--- src/rtl/alu_pkg.sv ---
// Shared opcode map and flag layout for the pipelined ALU (alu_pipe).
package alu_pkg;

  localparam int unsigned NB_OPERATION = 6;
  localparam int unsigned NB_FLAGS     = 4;

  localparam logic [NB_OPERATION-1:0] OP_ADD = 6'b100000;
  localparam logic [NB_OPERATION-1:0] OP_SUB = 6'b100010;
  localparam logic [NB_OPERATION-1:0] OP_AND = 6'b100100;
  localparam logic [NB_OPERATION-1:0] OP_OR  = 6'b100101;
  localparam logic [NB_OPERATION-1:0] OP_XOR = 6'b100110;
  localparam logic [NB_OPERATION-1:0] OP_NOR = 6'b100111;
  localparam logic [NB_OPERATION-1:0] OP_SRA = 6'b000011;
  localparam logic [NB_OPERATION-1:0] OP_SRL = 6'b000010;

  // o_flags = {zero, negative, carry, overflow}
  localparam int unsigned FLAG_Z = 3;
  localparam int unsigned FLAG_N = 2;
  localparam int unsigned FLAG_C = 1;
  localparam int unsigned FLAG_V = 0;

  function automatic logic is_legal_op(input logic [NB_OPERATION-1:0] op);
    case (op)
      OP_ADD, OP_SUB, OP_AND, OP_OR, OP_XOR, OP_NOR, OP_SRA, OP_SRL: return 1'b1;
      default:                                                       return 1'b0;
    endcase
  endfunction

endpackage

--- src/rtl/alu_pipe_stage.sv ---
// One valid/ready register slice; accepts when empty or when its own content
// is leaving in the same cycle, so a chain of slices runs at full throughput.
module alu_pipe_stage #(
  parameter int unsigned NB_PAYLOAD = 8
) (
  input  logic                  i_clock,
  input  logic                  i_reset,
  input  logic                  i_valid,
  output logic                  o_ready_c,
  input  logic [NB_PAYLOAD-1:0] i_data,
  output logic                  o_valid,
  input  logic                  i_ready,
  output logic [NB_PAYLOAD-1:0] o_data
);

  logic                  r_valid;
  logic [NB_PAYLOAD-1:0] r_data;

  assign o_ready_c = !r_valid || i_ready;

  always_ff @(posedge i_clock) begin
    if (i_reset) begin
      r_valid <= 1'b0;
      r_data  <= '0;
    end else if (o_ready_c) begin
      r_valid <= i_valid;
      if (i_valid) begin
        r_data <= i_data;
      end
    end
  end

  assign o_valid = r_valid;
  assign o_data  = r_data;

endmodule

--- src/rtl/alu_pipe.sv ---
// Pipelined ALU with valid/ready flow control and illegal-opcode detection.
// Define ALU_FLAGS_EN to build the {zero, negative, carry, overflow} flags.
module alu_pipe #(
  parameter int unsigned NB_DATA      = 8,
  parameter int unsigned NB_OPERATION = 6,
  parameter int unsigned N_STAGES     = 2
) (
  input  logic                    i_clock,
  input  logic                    i_reset,
  input  logic                    i_valid,
  output logic                    o_ready,
  input  logic [NB_DATA-1:0]      i_data_a,
  input  logic [NB_DATA-1:0]      i_data_b,
  input  logic [NB_OPERATION-1:0] i_operation,
  output logic                    o_valid,
  input  logic                    i_ready,
  output logic [NB_DATA-1:0]      o_result,
  output logic                    o_illegal,
  output logic [3:0]              o_flags
);
  import alu_pkg::*;

  if (NB_OPERATION != alu_pkg::NB_OPERATION) begin : g_bad_nb_operation
    $error("alu_pipe: NB_OPERATION must be 6");
  end
  if (N_STAGES < 1 || N_STAGES > 4) begin : g_bad_n_stages
    $error("alu_pipe: N_STAGES must be in 1..4");
  end
  if (NB_DATA < 2) begin : g_bad_nb_data
    $error("alu_pipe: NB_DATA must be >= 2");
  end

  localparam int unsigned NB_SH  = $clog2(NB_DATA);
  localparam int unsigned MSB    = NB_DATA - 1;
`ifdef ALU_FLAGS_EN
  localparam int unsigned NB_PAYLOAD = NB_DATA + 1 + NB_FLAGS;
`else
  localparam int unsigned NB_PAYLOAD = NB_DATA + 1;
`endif

  logic [NB_SH-1:0]      w_sh;
  logic [NB_DATA-1:0]    w_result;
  logic                  w_illegal;
  logic [NB_PAYLOAD-1:0] w_payload;

  assign w_sh = i_data_b[NB_SH-1:0];

  // Combinational ALU feeding stage 1
  always_comb begin
    w_result  = '0;
    w_illegal = 1'b0;
    case (i_operation)
      OP_ADD:  w_result = i_data_a + i_data_b;
      OP_SUB:  w_result = i_data_a - i_data_b;
      OP_AND:  w_result = i_data_a & i_data_b;
      OP_OR:   w_result = i_data_a | i_data_b;
      OP_XOR:  w_result = i_data_a ^ i_data_b;
      OP_NOR:  w_result = ~(i_data_a | i_data_b);
      OP_SRA:  w_result = NB_DATA'($signed(i_data_a) >>> w_sh);
      OP_SRL:  w_result = i_data_a >> w_sh;
      default: w_illegal = 1'b1;
    endcase
  end

`ifdef ALU_FLAGS_EN
  logic [NB_FLAGS-1:0] w_flags;

  // Carry/borrow from unsigned compares against the wrapped result, so no
  // widened adder is needed beside the main one.
  always_comb begin
    w_flags         = '0;
    w_flags[FLAG_Z] = (w_result == '0);
    w_flags[FLAG_N] = w_result[MSB];
    case (i_operation)
      OP_ADD: begin
        w_flags[FLAG_C] = (w_result < i_data_a);
        w_flags[FLAG_V] = (i_data_a[MSB] == i_data_b[MSB]) && (w_result[MSB] != i_data_a[MSB]);
      end
      OP_SUB: begin
        w_flags[FLAG_C] = (i_data_a >= i_data_b);
        w_flags[FLAG_V] = (i_data_a[MSB] != i_data_b[MSB]) && (w_result[MSB] != i_data_a[MSB]);
      end
      default: ;
    endcase
  end

  assign w_payload = {w_flags, w_illegal, w_result};
`else
  assign w_payload = {w_illegal, w_result};
`endif

  // Stage chain: index g is the input side of slice g, index N_STAGES the output
  logic [N_STAGES:0]                 w_valid;
  logic [N_STAGES:0]                 w_ready;
  logic [N_STAGES:0][NB_PAYLOAD-1:0] w_data;

  assign w_valid[0]        = i_valid;
  assign w_data[0]         = w_payload;
  assign w_ready[N_STAGES] = i_ready;
  assign o_ready           = w_ready[0];

  for (genvar g = 0; g < N_STAGES; g++) begin : g_stage
    alu_pipe_stage #(
      .NB_PAYLOAD (NB_PAYLOAD)
    ) u_stage (
      .i_clock   (i_clock),
      .i_reset   (i_reset),
      .i_valid   (w_valid[g]),
      .o_ready_c (w_ready[g]),
      .i_data    (w_data[g]),
      .o_valid   (w_valid[g+1]),
      .i_ready   (w_ready[g+1]),
      .o_data    (w_data[g+1])
    );
  end

  assign o_valid   = w_valid[N_STAGES];
  assign o_result  = w_data[N_STAGES][NB_DATA-1:0];
  assign o_illegal = w_data[N_STAGES][NB_DATA];
`ifdef ALU_FLAGS_EN
  assign o_flags   = w_data[N_STAGES][NB_PAYLOAD-1:NB_DATA+1];
`else
  assign o_flags   = 4'b0000;
`endif

endmodule
--- config.mk ---
export PLATFORM = ihp-sg13g2
export DESIGN_NAME = alu_pipe
export DESIGN_NICKNAME = d
export VERILOG_FILES = /design/src/rtl/alu_pkg.sv /design/src/rtl/alu_pipe_stage.sv /design/src/rtl/alu_pipe.sv
export SDC_FILE = /design/constraint.sdc
export NUM_CORES = 1
export LEC_CHECK = 0
export BUFFER_PORTS_ARGS = -buffer_cell sg13g2_buf_2
export CORE_UTILIZATION = 60
export CTS_BUF_LIST = sg13g2_buf_8
export DETAILED_ROUTE_END_ITERATION = 12
export PLACE_DENSITY = 0.84
export SLEW_MARGIN = 30
export SYNTH_ARGS = -nofsm -noshare
export SYNTH_HDL_FRONTEND = slang
export SYNTH_SLANG_ARGS = --single-unit
--- constraint.sdc ---
create_clock -name i_clock -period 2.25 [get_ports i_clock]
set_clock_uncertainty 0.05 [all_clocks]
set_input_delay 0 -clock i_clock [delete_from_list [all_inputs] [get_ports i_clock]]
set_output_delay 0 -clock i_clock [all_outputs]
set_load 0.01 [all_outputs]
==> flow_summary.html, run 1 <==
<table>
<tr><th>Metric</th><th>Value</th></tr>
<tr><th colspan="2">Status</th></tr>
<tr><td>Outcome</td><td>finished, final reports clean</td></tr>
<tr><th colspan="2">Finish</th></tr>
<tr><td>Layout area overhead</td><td>15.18%</td></tr>
<tr><td>Share of layout cells above drive strength 1</td><td>11.27%</td></tr>
<tr><td>Count of nets after finishing</td><td>436</td></tr>
<tr><td>Footprint of the multi-input gates</td><td>2749 sq um</td></tr>
<tr><td>Final-layout fill cell count</td><td>329</td></tr>
<tr><td>Antenna diodes</td><td>0</td></tr>
<tr><td>Most frequent cells in the layout</td><td>53 x o21ai_1, 44 x nand2_1, 36 x buf_2</td></tr>
<tr><td>Area used by sequential logic in the layout</td><td>979.8 sq um</td></tr>
<tr><td>Most common cell after layout, fill and taps aside</td><td>o21ai_1</td></tr>
<tr><th colspan="2">Pwr</th></tr>
<tr><td>Net Sw Frac</td><td>23.85%</td></tr>
<tr><td>Leakage power summed over all cells</td><td>138.0 nW</td></tr>
<tr><td>Clock network power share</td><td>25.5%</td></tr>
<tr><td>Proportion of power drawn by flip-flops and latches</td><td>50.9%</td></tr>
<tr><td>Worst vdd ir</td><td>1.969 mV</td></tr>
<tr><td>Areal power density over the cells</td><td>211.5 nW/um^2</td></tr>
<tr><td>Net switching power</td><td>236.8 uW</td></tr>
<tr><td>Internal portion of total power</td><td>755.8 uW</td></tr>
<tr><td>Comb pwr share</td><td>23.6%</td></tr>
<tr><th colspan="2">Critical path</th></tr>
<tr><td>Startpoint kind of the worst setup timing path</td><td>input port</td></tr>
<tr><td>Startpoint of the most critical register-to-register path</td><td>g_stage[1].u_stage.o_valid</td></tr>
<tr><td>Critical path class</td><td>in2reg</td></tr>
<tr><td>Critical path capture point</td><td>g_stage[0].u_stage.o_data[6]</td></tr>
<tr><td>Length in cells of the worst reg-to-reg path</td><td>7</td></tr>
<tr><td>Largest fanout on the critical path</td><td>8</td></tr>
<tr><td>Start point of the critical path</td><td>i_operation[1]</td></tr>
<tr><td>Flop2flop setup slack</td><td>1.00 ns</td></tr>
<tr><td>WP data arrival</td><td>1.86 ns</td></tr>
<tr><td>Data required time at the worst endpoint</td><td>2.23 ns</td></tr>
<tr><td>Capturing element type of the critical path</td><td>register</td></tr>
<tr><td>Endpoint of the worst register-to-register path</td><td>g_stage[0].u_stage.o_data[6]</td></tr>
<tr><th colspan="2">Detailed routing</th></tr>
<tr><td>Total number of vias</td><td>2608</td></tr>
<tr><td>Routed wire per std cell</td><td>22.48 um</td></tr>
<tr><td>Total DRC errors in the routed layout</td><td>0</td></tr>
<tr><td>Number of routed nets with antenna violations</td><td>0</td></tr>
<tr><td>Drt pass-1 iters</td><td>4</td></tr>
<tr><td>Final wirelength</td><td>9.171 mm</td></tr>
<tr><td>Starting DRC count in detailed routing</td><td>222</td></tr>
<tr><td>Vias per inst</td><td>6.392</td></tr>
<tr><th colspan="2">STA</th></tr>
<tr><td>FMAX</td><td>531.0 MHz</td></tr>
<tr><td>Total Negative Setup Slacks</td><td>0 ns</td></tr>
<tr><td>Post-route minimum period</td><td>1.883 ns</td></tr>
<tr><td>Post-Route Hold Slack</td><td>0.06301 ns</td></tr>
<tr><td>Count of final hold-check violations</td><td>0</td></tr>
<tr><td>Unrepaired setup endpoints after global routing</td><td>no</td></tr>
<tr><td>Max-slew headroom</td><td>77.46%</td></tr>
<tr><td>Least-Margin Pin Slew</td><td>0.5651 ns</td></tr>
<tr><td>Final period util</td><td>83.70%</td></tr>
<tr><td>Final count of pins violating max slew</td><td>0</td></tr>
<tr><td>Number of max-fanout violations in the final report</td><td>0</td></tr>
<tr><td>Setup-violating endpoint count in the final report</td><td>0</td></tr>
<tr><th colspan="2">Global route</th></tr>
<tr><td>Number of global-route vias before repair</td><td>2460</td></tr>
<tr><td>Global-route wire length before repair</td><td>14.77 mm</td></tr>
<tr><td>Antenna violations before repair</td><td>0</td></tr>
<tr><td>GRT Util Overall</td><td>9.305%</td></tr>
<tr><td>Largest net degree at the start of global routing</td><td>9</td></tr>
<tr><td>Total global routing overflow</td><td>0</td></tr>
<tr><th colspan="2">Worst hold path</th></tr>
<tr><td>Type of the most critical hold path</td><td>in2reg</td></tr>
<tr><th colspan="2">CTS</th></tr>
<tr><td>Buffer count from post-CTS setup fixing</td><td>0</td></tr>
<tr><td>Clock transition time at the flip-flop clock pins of the worst setup and hold paths</td><td>0.03 ns</td></tr>
<tr><td>Skew-Pair Late Insertion Delay</td><td>0.14 ns</td></tr>
<tr><td>Buffer levels on the longest clock path</td><td>2</td></tr>
<tr><td>Clock tree from TritonCTS</td><td>done</td></tr>
<tr><td>Num CTS Buffers</td><td>5</td></tr>
<tr><td>Maximum level of the CTS H-tree</td><td>2</td></tr>
<tr><td>Number of sinks on the clock net</td><td>20</td></tr>
<tr><td>Clock tree root driver cell</td><td>buf_8</td></tr>
<tr><th colspan="2">Die</th></tr>
<tr><td>Placement Rows</td><td>21</td></tr>
<tr><td>Number of I/O pins</td><td>41</td></tr>
<tr><td>Die Area</td><td>13790 sq um</td></tr>
<tr><td>Die span in y</td><td>117.4 um</td></tr>
<tr><td>Starting Density</td><td>62.55%</td></tr>
<tr><td>Core area</td><td>6516 sq um</td></tr>
<tr><td>Floorplan die width</td><td>117.4 um</td></tr>
<tr><td>Tap cell count</td><td>0</td></tr>
<tr><th colspan="2">Yosys</th></tr>
<tr><td>Sequential cell area fraction in the yosys report</td><td>24.04%</td></tr>
<tr><td>Cells after Synth</td><td>343</td></tr>
<tr><td>Avg Synthesized Cell Area</td><td>11.88 sq um</td></tr>
<tr><td>Synthesis Warnings</td><td>1</td></tr>
<tr><td>Unique cell type count in the Yosys netlist</td><td>35</td></tr>
<tr><td>Number of synthesized register bits</td><td>20</td></tr>
<tr><td>Post-synth design cell area</td><td>4075 sq um</td></tr>
<tr><th colspan="2">Placed design</th></tr>
<tr><td>Number of port buffers</td><td>36</td></tr>
<tr><td>HPWL after detailed placement</td><td>7.457 mm</td></tr>
<tr><td>Final estimated routing congestion in global placement</td><td>0.5118</td></tr>
<tr><th colspan="2">Job</th></tr>
<tr><td>Count of maximum capacitance violations</td><td>0</td></tr>
</table>
flip-flops by register name, summed over array words and instances, names as in the netlist:
name	cells
g_stage.u_stage.o_data	18
g_stage.u_stage.o_valid	2
cells in the mapped netlist:
cell type	count	share of area, %
o21ai_1	53	12
nand2_1	44	7.8
a21oi_1	35	7.8
nor2_1	27	4.8
buf_1	25	4.5
dfrbpq_1	20	24
inv_1	19	2.5
xnor2_1	13	4.6
a221oi_1	12	4.3
a22oi_1	10	2.7
xor2_1	10	3.6
nor3_1	8	1.8
nand3_1	7	1.6
a21o_1	6	1.9
and2_1	6	1.3
mux2_1	6	2.7
or3_1	6	1.9
nor4_1	5	1.3
and4_1	4	1.4
nand2b_1	4	0.89
nand4_1	3	0.80
and3_1	2	0.62
buf_2	2	0.45
buf_4	2	0.71
nand3b_1	2	0.62
nor2b_1	2	0.45
or2_1	2	0.45
a21oi_2	1	0.36
mux2_2	1	0.49
nand2b_2	1	0.36
nor2b_2	1	0.31
nor4_2	1	0.53
or4_1	1	0.36
tiehi	1	0.18
tielo	1	0.18
metal layers:
metal,global-route usage (%),part of all wire [%],up-vias,wire length [um]
Metal5,0,0,-,0
Metal4,0.1722,7.2,0,660
Metal3,13.88,44,132,3993
Metal2,24.56,49,1151,4517
Metal1,-,-,1325,-
cell type report:
| type | count | share of cell area [%] |
|---|---|---|
| multi-input combinational | 273 | 58.56 |
| timing repair buffer | 67 | 12.14 |
| inverter | 19 | 2.203 |
| clock buffer | 5 | 2.513 |
| sequential | 20 | 20.87 |
| tie | 24 | 3.711 |
repair_timing:
item                                   4_1_cts  5_1_grt
setup endpoints to repair                    0        0
hold buffers                                 2        0
resized for setup                            0        0
endpoints found under the hold margin        4        0
metrics by stage:
stage	util [%]	cells	setup slack (ns)	power (mW)	instance area [sq um]
after floorplan	-	365	0.5663	0.6718	4235
final	72.04	408	0.3667	0.9928	4694
after global routing	72.04	408	0.2132	1.039	4694
after detailed placement	69.73	401	0.2565	0.7355	4543
after global placement	69.73	401	0.3798	0.7298	4543
after CTS	72.04	408	0.3972	0.9913	4694
power groups by stage:
stage | clock (mW) | sequential, mW | combinational (mW)
after detailed placement | 0 | 0.509 | 0.226
after CTS | 0.256 | 0.506 | 0.230
after global routing | 0.273 | 0.506 | 0.260
after global placement | 0 | 0.509 | 0.221
after floorplan | 0 | 0.509 | 0.163
final | 0.253 | 0.506 | 0.234
worst max-delay path, cell delays in order:
cell and delay (ns):
buf_2 0.10, nor2b_2 0.14, nand4_1 0.29, a221oi_1 0.37, and4_1 0.23, o21ai_1 0.13, a21oi_2 0.13, a21oi_1 0.08
a221oi_1 0.13, and4_1 0.19, or3_1 0.07
worst min-delay path by stage:
| stage | startpoint | to | cells after the start |
|---|---|---|---|
| floorplan | i_valid | g_stage[0].u_stage.o_valid | 2 |
| global placement | i_reset | g_stage[1].u_stage.o_data[5] | 2 |
| detailed placement | i_reset | g_stage[1].u_stage.o_valid | 2 |
| CTS | i_ready | g_stage[1].u_stage.o_valid | 3 |
| global route | i_ready | g_stage[1].u_stage.o_valid | 3 |
| finish | i_ready | g_stage[1].u_stage.o_valid | 3 |
kinds of logic (layout without fill, tap and decap cells):
kind of cell              Yosys count  count (layout)  synth area share (%)
buffers and inverters              48              91                 8.149
AOI/OAI and AO/OA                 117             117                 28.76
muxes                               7               7                 3.161
DFF                                20              20                 24.04
and+or+nand+nor                   126             126                 27.34
other                               2              24                0.3562
xor gates and xnor gates           23              23                 8.193
No activity file was read; power rests on OpenSTA's default activity.
==> inputs of run 2 (changes only) <==
Settings changed: CORE_UTILIZATION 60 to 54, PLACE_DENSITY 0.84 to 0.79.
Clock period 2.25 ns to 1.7 ns, I/O delays scaled along.
==> flow_summary.html, run 2 (synthesis gave the netlist of run 1 again) <==
<table>
<tr><th>Metric</th><th>Value</th></tr>
<tr><th colspan="2">STA</th></tr>
<tr><td>Total Negative Setup Slacks</td><td>0 ns (unchanged)</td></tr>
<tr><td>Number of max-fanout violations in the final report</td><td>0 (unchanged)</td></tr>
<tr><td>Post-route minimum period</td><td>1.625 ns</td></tr>
<tr><td>Setup-violating endpoint count in the final report</td><td>0 (unchanged)</td></tr>
<tr><td>Least-Margin Pin Slew</td><td>0.3932 ns (was 0.5651 ns)</td></tr>
<tr><td>Setup WS post-layout</td><td>0.07533 ns (was 0.3667 ns)</td></tr>
<tr><td>Max-slew headroom</td><td>84.32% (was 77.46%)</td></tr>
<tr><td>FMAX</td><td>615.5 MHz</td></tr>
<tr><td>Count of final hold-check violations</td><td>0 (unchanged)</td></tr>
<tr><td>Final count of pins violating max slew</td><td>0 (unchanged)</td></tr>
<tr><td>Final period util</td><td>95.57%</td></tr>
<tr><td>Unrepaired setup endpoints after global routing</td><td>yes (was no)</td></tr>
<tr><th colspan="2">Job</th></tr>
<tr><td>Count of maximum capacitance violations</td><td>0 (unchanged)</td></tr>
<tr><th colspan="2">Detailed routing</th></tr>
<tr><td>Routed wire per std cell</td><td>20.95 um (was 22.48 um)</td></tr>
<tr><td>Vias per inst</td><td>5.902 (was 6.392)</td></tr>
<tr><td>Starting DRC count in detailed routing</td><td>197 (was 222)</td></tr>
<tr><td>Number of routed nets with antenna violations</td><td>0 (unchanged)</td></tr>
<tr><td>Drt pass-1 iters</td><td>4 (unchanged)</td></tr>
<tr><td>Total number of vias</td><td>2585 (was 2608)</td></tr>
<tr><td>Total DRC errors in the routed layout</td><td>0 (unchanged)</td></tr>
<tr><td>Final wirelength</td><td>9.175 mm (was 9.171 mm)</td></tr>
<tr><th colspan="2">Critical path</th></tr>
<tr><td>Endpoint of the worst register-to-register path</td><td>g_stage[0].u_stage.o_data[6] (unchanged)</td></tr>
<tr><td>Flop2flop setup slack</td><td>0.52 ns (was 1.00 ns)</td></tr>
<tr><td>Cells traversed along the worst timing path</td><td>buf_16 &gt; nor2b_2 &gt; nand4_1 &gt; buf_1 &gt; or4_1 &gt; and4_1 &gt; o21ai_1 &gt; a221oi_1 &gt; or3_1 &gt; a221oi_1 &gt; xnor2_1 &gt; a21oi_1 (was buf_2 &gt; nor2b_2 &gt; nand4_1 &gt; a221oi_1 &gt; and4_1 &gt; o21ai_1 &gt; a21oi_2 &gt; a21oi_1 &gt; a221oi_1 &gt; and4_1 &gt; or3_1)</td></tr>
<tr><td>Crit-path most repeated cell</td><td>a221oi_1</td></tr>
<tr><td>Capturing element type of the critical path</td><td>register (unchanged)</td></tr>
<tr><td>WP data arrival</td><td>1.59 ns (was 1.86 ns)</td></tr>
<tr><td>Startpoint kind of the worst setup timing path</td><td>input port (unchanged)</td></tr>
<tr><td>Length in cells of the worst reg-to-reg path</td><td>7 (unchanged)</td></tr>
<tr><td>Data required time at the worst endpoint</td><td>1.66 ns (was 2.23 ns)</td></tr>
<tr><td>Slowest Stage Delay on Critical Path</td><td>0.22 ns (was 0.37 ns)</td></tr>
<tr><td>Startpoint of the most critical register-to-register path</td><td>g_stage[1].u_stage.o_valid (unchanged)</td></tr>
<tr><td>Critical path class</td><td>in2reg (unchanged)</td></tr>
<tr><td>Max stage delay cell, worst path</td><td>or4_1 (was a221oi_1)</td></tr>
<tr><td>Largest fanout on the critical path</td><td>4 (was 8)</td></tr>
<tr><th colspan="2">Global route</th></tr>
<tr><td>Global-route wire length before repair</td><td>14.55 mm (was 14.77 mm)</td></tr>
<tr><td>Number of global-route vias before repair</td><td>2497 (was 2460)</td></tr>
<tr><td>Total global routing overflow</td><td>0 (unchanged)</td></tr>
<tr><td>GRT Util Overall</td><td>8.469% (was 9.305%)</td></tr>
<tr><td>Grt Metal2 use</td><td>21.29% (was 24.56%)</td></tr>
<tr><td>Antenna violations before repair</td><td>0 (unchanged)</td></tr>
<tr><td>Metal3 track demand over resource</td><td>13.36% (was 13.88%)</td></tr>
<tr><td>Largest net degree at the start of global routing</td><td>9 (unchanged)</td></tr>
<tr><td>Metal4 Usage GRT</td><td>0.1608% (was 0.1722%)</td></tr>
<tr><td>Most used routing layer</td><td>Metal2 (unchanged)</td></tr>
<tr><th colspan="2">Placed design</th></tr>
<tr><td>Post-Place Setup Slack</td><td>-0.1170 ns (was 0.2565 ns)</td></tr>
<tr><td>Number of port buffers</td><td>36 (unchanged)</td></tr>
<tr><td>Placed instance area</td><td>4716 sq um (was 4543 sq um)</td></tr>
<tr><td>HPWL after detailed placement</td><td>7.514 mm (was 7.457 mm)</td></tr>
<tr><td>Final estimated routing congestion in global placement</td><td>0.4800 (was 0.5118)</td></tr>
<tr><th colspan="2">Pwr</th></tr>
<tr><td>Net Sw Frac</td><td>23.80% (was 23.85%)</td></tr>
<tr><td>Clock network power share</td><td>25.1% (was 25.5%)</td></tr>
<tr><td>Worst vdd ir</td><td>1.949 mV (was 1.969 mV)</td></tr>
<tr><td>Comb pwr share</td><td>24.8% (was 23.6%)</td></tr>
<tr><td>Proportion of power drawn by flip-flops and latches</td><td>50.2% (was 50.9%)</td></tr>
<tr><td>Internal portion of total power</td><td>1.016 mW (was 755.8 uW)</td></tr>
<tr><td>Areal power density over the cells</td><td>267.4 nW/um^2 (was 211.5 nW/um^2)</td></tr>
<tr><td>Leakage power summed over all cells</td><td>158.2 nW (was 138.0 nW)</td></tr>
<tr><td>Net switching power</td><td>317.4 uW (was 236.8 uW)</td></tr>
<tr><th colspan="2">Finish</th></tr>
<tr><td>Share of layout cells above drive strength 1</td><td>12.79% (was 11.27%)</td></tr>
<tr><td>Layout area overhead</td><td>22.40% (was 15.18%)</td></tr>
<tr><td>Antenna diodes</td><td>0 (unchanged)</td></tr>
<tr><td>Count of nets after finishing</td><td>466 (was 436)</td></tr>
<tr><td>Max FFs per register</td><td>18 (unchanged)</td></tr>
<tr><td>Most frequent cells in the layout</td><td>53 x o21ai_1, 52 x buf_1, 44 x nand2_1 (was 53 x o21ai_1, 44 x nand2_1, 36 x buf_2)</td></tr>
<tr><td>Final Cell Area</td><td>4988 sq um (was 4694 sq um)</td></tr>
<tr><td>Most common cell after layout, fill and taps aside</td><td>o21ai_1 (unchanged)</td></tr>
<tr><th colspan="2">CTS</th></tr>
<tr><td>Number of sinks on the clock net</td><td>20 (unchanged)</td></tr>
<tr><td>Skew-Pair Late Insertion Delay</td><td>0.14 ns (about the same)</td></tr>
<tr><td>Buffer levels on the longest clock path</td><td>2 (unchanged)</td></tr>
<tr><td>Clock transition time at the flip-flop clock pins of the worst setup and hold paths</td><td>0.03 ns (about the same)</td></tr>
<tr><td>Num CTS Buffers</td><td>5 (unchanged)</td></tr>
<tr><td>Maximum level of the CTS H-tree</td><td>2 (unchanged)</td></tr>
<tr><td>Clock tree from TritonCTS</td><td>done (unchanged)</td></tr>
<tr><td>Clock tree root driver cell</td><td>buf_8 (unchanged)</td></tr>
<tr><th colspan="2">Die</th></tr>
<tr><td>Starting Density</td><td>56.72% (was 62.55%)</td></tr>
<tr><td>Die span in y</td><td>121.9 um (was 117.4 um)</td></tr>
<tr><td>Floorplan die width</td><td>121.9 um (was 117.4 um)</td></tr>
<tr><td>Die Area</td><td>14850 sq um (was 13790 sq um)</td></tr>
<tr><td>Tap cell count</td><td>0 (unchanged)</td></tr>
<tr><td>Number of I/O pins</td><td>41 (unchanged)</td></tr>
<tr><td>Placement Rows</td><td>22 (was 21)</td></tr>
<tr><td>Core area</td><td>7185 sq um (was 6516 sq um)</td></tr>
<tr><th colspan="2">Worst hold path</th></tr>
<tr><td>Hold endpoint</td><td>g_stage[1].u_stage.o_valid (unchanged)</td></tr>
<tr><td>Type of the most critical hold path</td><td>in2reg (unchanged)</td></tr>
<tr><td>Worst hold path depth</td><td>3 (unchanged)</td></tr>
<tr><td>HP Start</td><td>i_ready (unchanged)</td></tr>
<tr><th colspan="2">Status</th></tr>
<tr><td>Outcome</td><td>finished, final reports clean (unchanged)</td></tr>
</table>
## run 2: layout make-up
class | instances | area [sq um]
multi-input cells | 273 | 2765
fillers | 392 | 2197
flip-flops and latches | 20 | 979.8
repair buffers | 97 | 847.3
tie cells | 24 | 174.2
clock buffers | 5 | 117.9
inverters | 19 | 103.4
## run 2: per-stage QoR
step | util, % | std cells | total power, mW | hold WS, ns
after CTS | 67.73 | 431 | 1.324 | 0.06103
after floorplan | - | 365 | 0.8891 | 0.05329
after global placement | 65.63 | 424 | 0.9769 | 0.1224
final | 69.42 | 438 | 1.334 | 0.06579
after global routing | 69.42 | 438 | 1.394 | 0.07038
after detailed placement | 65.63 | 424 | 0.9850 | 0.1225
## run 2: power by group through the flow
stage          Combinational, mW  Sequential, mW  Clock, mW
2_1_floorplan              0.216           0.674          0
3_3_place_gp               0.303           0.674          0
3_5_place_dp               0.311           0.674          0
4_1_cts                    0.315           0.669      0.339
5_1_grt                    0.366           0.670      0.357
6_report                   0.330           0.669      0.334
## run 2: routing by layer
layer | up-vias | wire [um]
Metal2 | 1121 | 4813
Metal1 | 1387 | -
Metal3 | 77 | 4017
Metal5 | - | 0
Metal4 | 0 | 344
## run 2: repair_timing
| item | CTS | global route |
|---|---|---|
| hold buffers | 2 | 0 |
| endpoints found under the setup margin | 0 | 4 |
| setup buffers | 0 | 7 |
| endpoints found under the hold margin | 5 | 0 |
| gates resized for setup | 0 | 9 |
## run 2: worst max path at each step
| stage | from | to | slack, ns | cells past startpoint |
|---|---|---|---|---|
| finish | i_operation[1] | g_stage[0].u_stage.o_data[7] | 0.08 | 12 |
| global route | i_operation[2] | g_stage[0].u_stage.o_data[7] | -0.07 | 11 |
| CTS | i_operation[3] | g_stage[0].u_stage.o_data[6] | 0.02 | 12 |
| detailed placement | i_operation[3] | g_stage[0].u_stage.o_data[6] | -0.12 | 12 |
| global placement | i_operation[3] | g_stage[0].u_stage.o_data[6] | -0.02 | 12 |
| floorplan | i_operation[4] | g_stage[0].u_stage.o_data[7] | 0.02 | 10 |
## run 2: critical path: cells and delay by family
family                 cells  cell delay, ns
AO/OA/AOI/OAI              4            0.58
XOR/XNOR                   1            0.13
buffers and inverters      2            0.15
AND/OR/NAND/NOR            5            0.73
